[src/rtl/dac_arbiter.sv]
// dac_arbiter: two-channel sample arbiter feeding a single DAC.
// Each channel has a one-entry holding register. On every tick one full
// register is granted, either round-robin or with fixed A-over-B priority.
// Ticks that find both registers empty are counted as underruns.
module dac_arbiter #(
    parameter int unsigned            DATA_W   = 12,
    parameter logic [DATA_W-1:0]      MIDSCALE = 12'h800
) (
    input  logic              clk,
    input  logic              rst_n,
    input  logic              tick,
    input  logic              prio_mode,
    input  logic              a_valid,
    input  logic [DATA_W-1:0] a_data,
    output logic              a_ready,
    input  logic              b_valid,
    input  logic [DATA_W-1:0] b_data,
    output logic              b_ready,
    output logic [DATA_W-1:0] dac_data,
    output logic              dac_en,
    output logic              grant_b,
    output logic [7:0]        underrun_cnt
);

    typedef enum logic {
        GRANT_A = 1'b0,
        GRANT_B = 1'b1
    } chan_t;

    chan_t             last_grant;
    logic              full_a;
    logic              full_b;
    logic [DATA_W-1:0] hold_a;
    logic [DATA_W-1:0] hold_b;

    logic take_a;
    logic take_b;
    logic sel_a;
    logic sel_b;
    logic underrun;
    logic full_a_nxt;
    logic full_b_nxt;

    assign take_a = a_valid & a_ready;
    assign take_b = b_valid & b_ready;

    // Grant selection: only registers already full at the tick edge compete.
    always_comb begin
        sel_a    = 1'b0;
        sel_b    = 1'b0;
        underrun = 1'b0;
        if (tick) begin
            if (full_a && full_b) begin
                if (prio_mode || (last_grant == GRANT_B)) begin
                    sel_a = 1'b1;
                end else begin
                    sel_b = 1'b1;
                end
            end else if (full_a) begin
                sel_a = 1'b1;
            end else if (full_b) begin
                sel_b = 1'b1;
            end else begin
                underrun = 1'b1;
            end
        end
    end

    // Next full state: a granted register is always full, so it cannot also be taking a sample.
    always_comb begin
        full_a_nxt = full_a;
        full_b_nxt = full_b;
        if (sel_a) begin
            full_a_nxt = 1'b0;
        end else if (take_a) begin
            full_a_nxt = 1'b1;
        end
        if (sel_b) begin
            full_b_nxt = 1'b0;
        end else if (take_b) begin
            full_b_nxt = 1'b1;
        end
    end

    // Holding registers, full flags and registered ready outputs.
    // ready is kept low through reset and rises on the first edge after release.
    always_ff @(posedge clk or negedge rst_n) begin
        if (!rst_n) begin
            full_a  <= 1'b0;
            full_b  <= 1'b0;
            hold_a  <= '0;
            hold_b  <= '0;
            a_ready <= 1'b0;
            b_ready <= 1'b0;
        end else begin
            full_a  <= full_a_nxt;
            full_b  <= full_b_nxt;
            a_ready <= ~full_a_nxt;
            b_ready <= ~full_b_nxt;
            if (take_a) begin
                hold_a <= a_data;
            end
            if (take_b) begin
                hold_b <= b_data;
            end
        end
    end

    // DAC output register, load strobe and round-robin history.
    always_ff @(posedge clk or negedge rst_n) begin
        if (!rst_n) begin
            dac_data   <= MIDSCALE;
            dac_en     <= 1'b0;
            grant_b    <= 1'b0;
            last_grant <= GRANT_B;
        end else begin
            dac_en <= sel_a | sel_b;
            if (sel_a) begin
                dac_data   <= hold_a;
                grant_b    <= 1'b0;
                last_grant <= GRANT_A;
            end else if (sel_b) begin
                dac_data   <= hold_b;
                grant_b    <= 1'b1;
                last_grant <= GRANT_B;
            end
        end
    end

    // Saturating count of ticks that found no sample.
    always_ff @(posedge clk or negedge rst_n) begin
        if (!rst_n) begin
            underrun_cnt <= '0;
        end else if (underrun && (underrun_cnt != 8'hFF)) begin
            underrun_cnt <= underrun_cnt + 8'd1;
        end
    end

endmodule

[config.mk]
export PLATFORM = asap7
export DESIGN_NAME = dac_arbiter
export DESIGN_NICKNAME = d
export VERILOG_FILES = /design/src/rtl/dac_arbiter.sv
export SDC_FILE = /design/constraint.sdc
export NUM_CORES = 1
export LEC_CHECK = 0
export CORE_AREA = 1.5 1.5 10.4 10.6
export CORNER = WC
export CTS_CLUSTER_SIZE = 40
export DETAILED_ROUTE_END_ITERATION = 8
export DIE_AREA = 0 0 11.9 12.1
export DONT_BUFFER_PORTS = 1
export PLACE_DENSITY = 0.69
export SLEW_MARGIN = 15
export SYNTH_ARGS = -nofsm -noshare
export SYNTH_HDL_FRONTEND = slang
export SYNTH_SLANG_ARGS = --single-unit
[constraint.sdc]
# times in ps, capacitances in fF
create_clock -name clk -period 430 [get_ports clk]
set_clock_uncertainty 20 [all_clocks]
set_input_delay 0 -clock clk [delete_from_list [all_inputs] [get_ports clk]]
set_output_delay 0 -clock clk [all_outputs]
set_load 5 [all_outputs]
==> metrics.md <==
| Metric | Value |
|---|---|
| Cts bufs inserted | `5` |
| Peak Freq | `~2.5 GHz` |
| Yosys cell types | `29` |
| Pre-Repair DR Iteration Count | `4` |
| CP Capture Type | `register` |
| Avg Inst Size Synth | `approximately 0.16 µm²` |
| Syn Std Cell Area | `~34 µm²` |
| Worst hold path type | `in -> reg` |
| Synth area leaders | `DFFASRHQNx1 (57%), AO21x1 (7.2%), INVx1 (5.1%), AND3x1 (3.6%), AO221x2 (3.3%)` |
| GR Util All Layers | `about 6.3%` |
| # diodes | `0` |
| Row count | `33` |
| M4 GRT Util | `under 10%` |
| Clock tree buffer depth | `2` |
| Worst-path clk slew | `~67 ps` |
| Die ar. | `between 100 and 150 µm²` |
| Nets | `~430` |
| Synth Warn # | `1` |
| Leakage | `0.434 µW` |
| Yosys reg bits | `51` |
| VDD IR max | `between 3 and 4 mV` |
| M3 GRT Util | `approximately an eighth` |
| Post-DP HPWL | `slightly below 500 µm` |
| CTS tree | `built` |
| Iter 0 DRT Violations | `roughly 140` |
| CTS sink cnt | `51` |
| Post-Place Cell Area | `roughly 38 µm²` |
| Die H | `~12 µm` |
| RSZ-0062 raised after global routing | `false` |
| Worst Setup Start Kind | `register` |
| # port buffers | `0` |
| Final instance area | `~48 µm²` |
| Setup bufs post-CTS | `0` |
| Worst Path Max Fanout | `10` |
| Flop pwr share | `between 30% and 40%` |
| Routed length per instance | `around 1.7 µm` |
| Syn Inst Count | `about 220` |
| Reg-to-reg setup timing slack | `~38 ps` |
| Vias in the first global route | `approximately 2400` |
| First-pass GRT wire length | `1.15 mm` |
| Max-Slew Margin vs Limit | `60.7%` |
| Combinational Power Share | `between 50% and 60%` |
| Worst-Margin Slew | `about 130 ps` |
| DR DRC count | `0` |
| Total negative slack | `0 ps` |
| Worst Path Arrival | `428 ps` |
| Antenna-violating nets left | `0` |
| Count of pins over their slew limit | `0` |
| Initial core utilization | `43.3%` |
| Core Footprint | `about 80 µm²` |
| Cell Int Power | `roughly 340 µW` |
| Req. time, crit path | `465 ps` |
| Die X | `around 12 µm` |
| Via-per-instance ratio | `approximately 5.8` |
| Final setup margin | `37.7 ps` |
| Fin util | `between 60 and 70%` |
| Largest net degree at the start of global routing | `52` |
| Via Count | `~2700` |
| Sequential share of the synthesized area | `56.6%` |
| Dpl ws | `between 40 and 50 ps` |
| Worst hold margin | `7.89 ps` |
| Fraction of layout cells with a size suffix above 1 | `between 40% and 50%` |
| Max cap viols | `0` |
| Clock power share | `between 9 and 10%` |
| Outcome | `completed` |
| RD Place Congestion | `0.541` |
| Crit share post-route | `slightly above 90%` |
| I/O pin cnt | `54` |
| Root buf cell | `BUFx2` |
| Switching part of the total | `approximately two fifths` |
| Psw | `around 210 µW` |
| Critical path class | `reg -> reg` |
| M2 usage | `12.8%` |
| H-tree Lvls | `2` |
| Synth area leader | `DFFASRHQNx1` |
| Routed WL | `about 780 µm` |
| Gr ovfl total | `0` |
| PwrDens | `between 10000 and 15000 mW/mm²` |
| Yosys top cell area share | `56.6%` |
| Layout Area Growth over Synthesis | `41.0%` |
| Clk Latency, worst-skew pair | `83 ps` |
| Setup violations, final | `0` |
| Period minus WS final | `about 400 ps` |
| Hold Vio Cnt, Final | `0` |
| Busiest grt layer | `M3` |
final cells by class:
type                    count  area, µm²
clock buffers               8      0.714
multi-input cells         112       12.0
inverters                  43       1.92
flip-flops and latches     51       19.3
fillers                   411       30.8
well taps                  66       1.92
tie cells                  51       2.23
repair buffers            135       10.0
power groups by stage:
stage	Sequential [µW]	Clock (µW)	Combinational, µW
final	216	53.3	273
after global routing	219	56.8	287
after CTS	216	53.5	264
after detailed placement	219	0	209
after global placement	219	0	207
after floorplan	215	0	195
cell usage after synthesis (all sizes together):
master	n
AOI221	5
OR3	3
NOR2	12
DFFASRHQN	51
AOI21	2
AND3	15
NAND2	3
OAI21	4
OR4	4
AND2	11
OR2	1
OA21	5
NAND3	1
AO221	7
INV	43
TIEHI	1
XNOR2	4
BUF	9
OA211	6
AO21	29
worst max-delay path, cell delays in order, from the launching register on:
cell	delay [ps]
DFFASRHQNx1	133
OR2x2	68
NOR2x1	57
BUFx2	61
AOI221x1	26
layout by cell type (no fill, tap or decap):
master	count
BUFx2	140
DFFASRHQNx1	51
TIEHIx1	51
INVx1	40
AO21x1	28
AND3x1	14
NOR2x1	12
AND2x2	10
AO221x2	7
OA211x2	6
OA21x2	5
AOI221x1	5
OAI21x1	4
INVx2	3
NAND2x1	3
OR4x1	3
OR3x1	3
XNOR2x2	3
AOI21x1	2
BUFx8	2
AO21x2	1
OR2x2	1
AND3x4	1
NAND3x1	1
AND2x4	1
OR4x2	1
XNOR2x1	1
BUFx10	1
final timing paths:
path	from	endpoint	cells past startpoint
hold / removal	a_data[10]	hold_a[10]	6
min in group asynchronous	rst_n	a_ready	6
max in group asynchronous	rst_n	last_grant	6
hold reg to reg	hold_a[4]	dac_data[4]	1
setup reg to reg	full_a	dac_data[7]	4
setup / recovery	full_a	dac_data[7]	4
logic make-up (layout without fill, tap and decap cells):
family / count (synthesis) / after routing / synth area share (%)
compound gates: 58 / 58 / 19.4
xor+xnor: 4 / 4 / 1.92
buf+inv: 52 / 186 / 8.20
flops: 51 / 51 / 56.6
other cells: 1 / 51 / 0.128
simple gates: 50 / 50 / 13.8
state kept, by name, indices dropped and copies added, names as in the netlist, 8 cells and up:
signal / flops
dac_data: 12
hold_a: 12
hold_b: 12
underrun_cnt: 8
stage by stage:
stage	std cells	total power, µW
after global routing	466	563
after CTS	439	533
after global placement	330	426
after detailed placement	330	428
after floorplan	266	410
final	466	543
repair_timing:
item	CTS	global route
hold buffers	101	27
hold endpoints to repair	95	17
setup endpoints to repair	0	0
layer usage:
metal | share of wire, % | vias to the layer above | wire length, µm
M7 | 0 | - | 0
M6 | 0 | 0 | 0
M5 | 4.3 | 0 | 34
M4 | 9.0 | 43 | 70
M3 | 53 | 155 | 414
M2 | 34 | 1468 | 263
M1 | - | 1022 | -
Note: power is estimated with default switching activity, not from simulation.
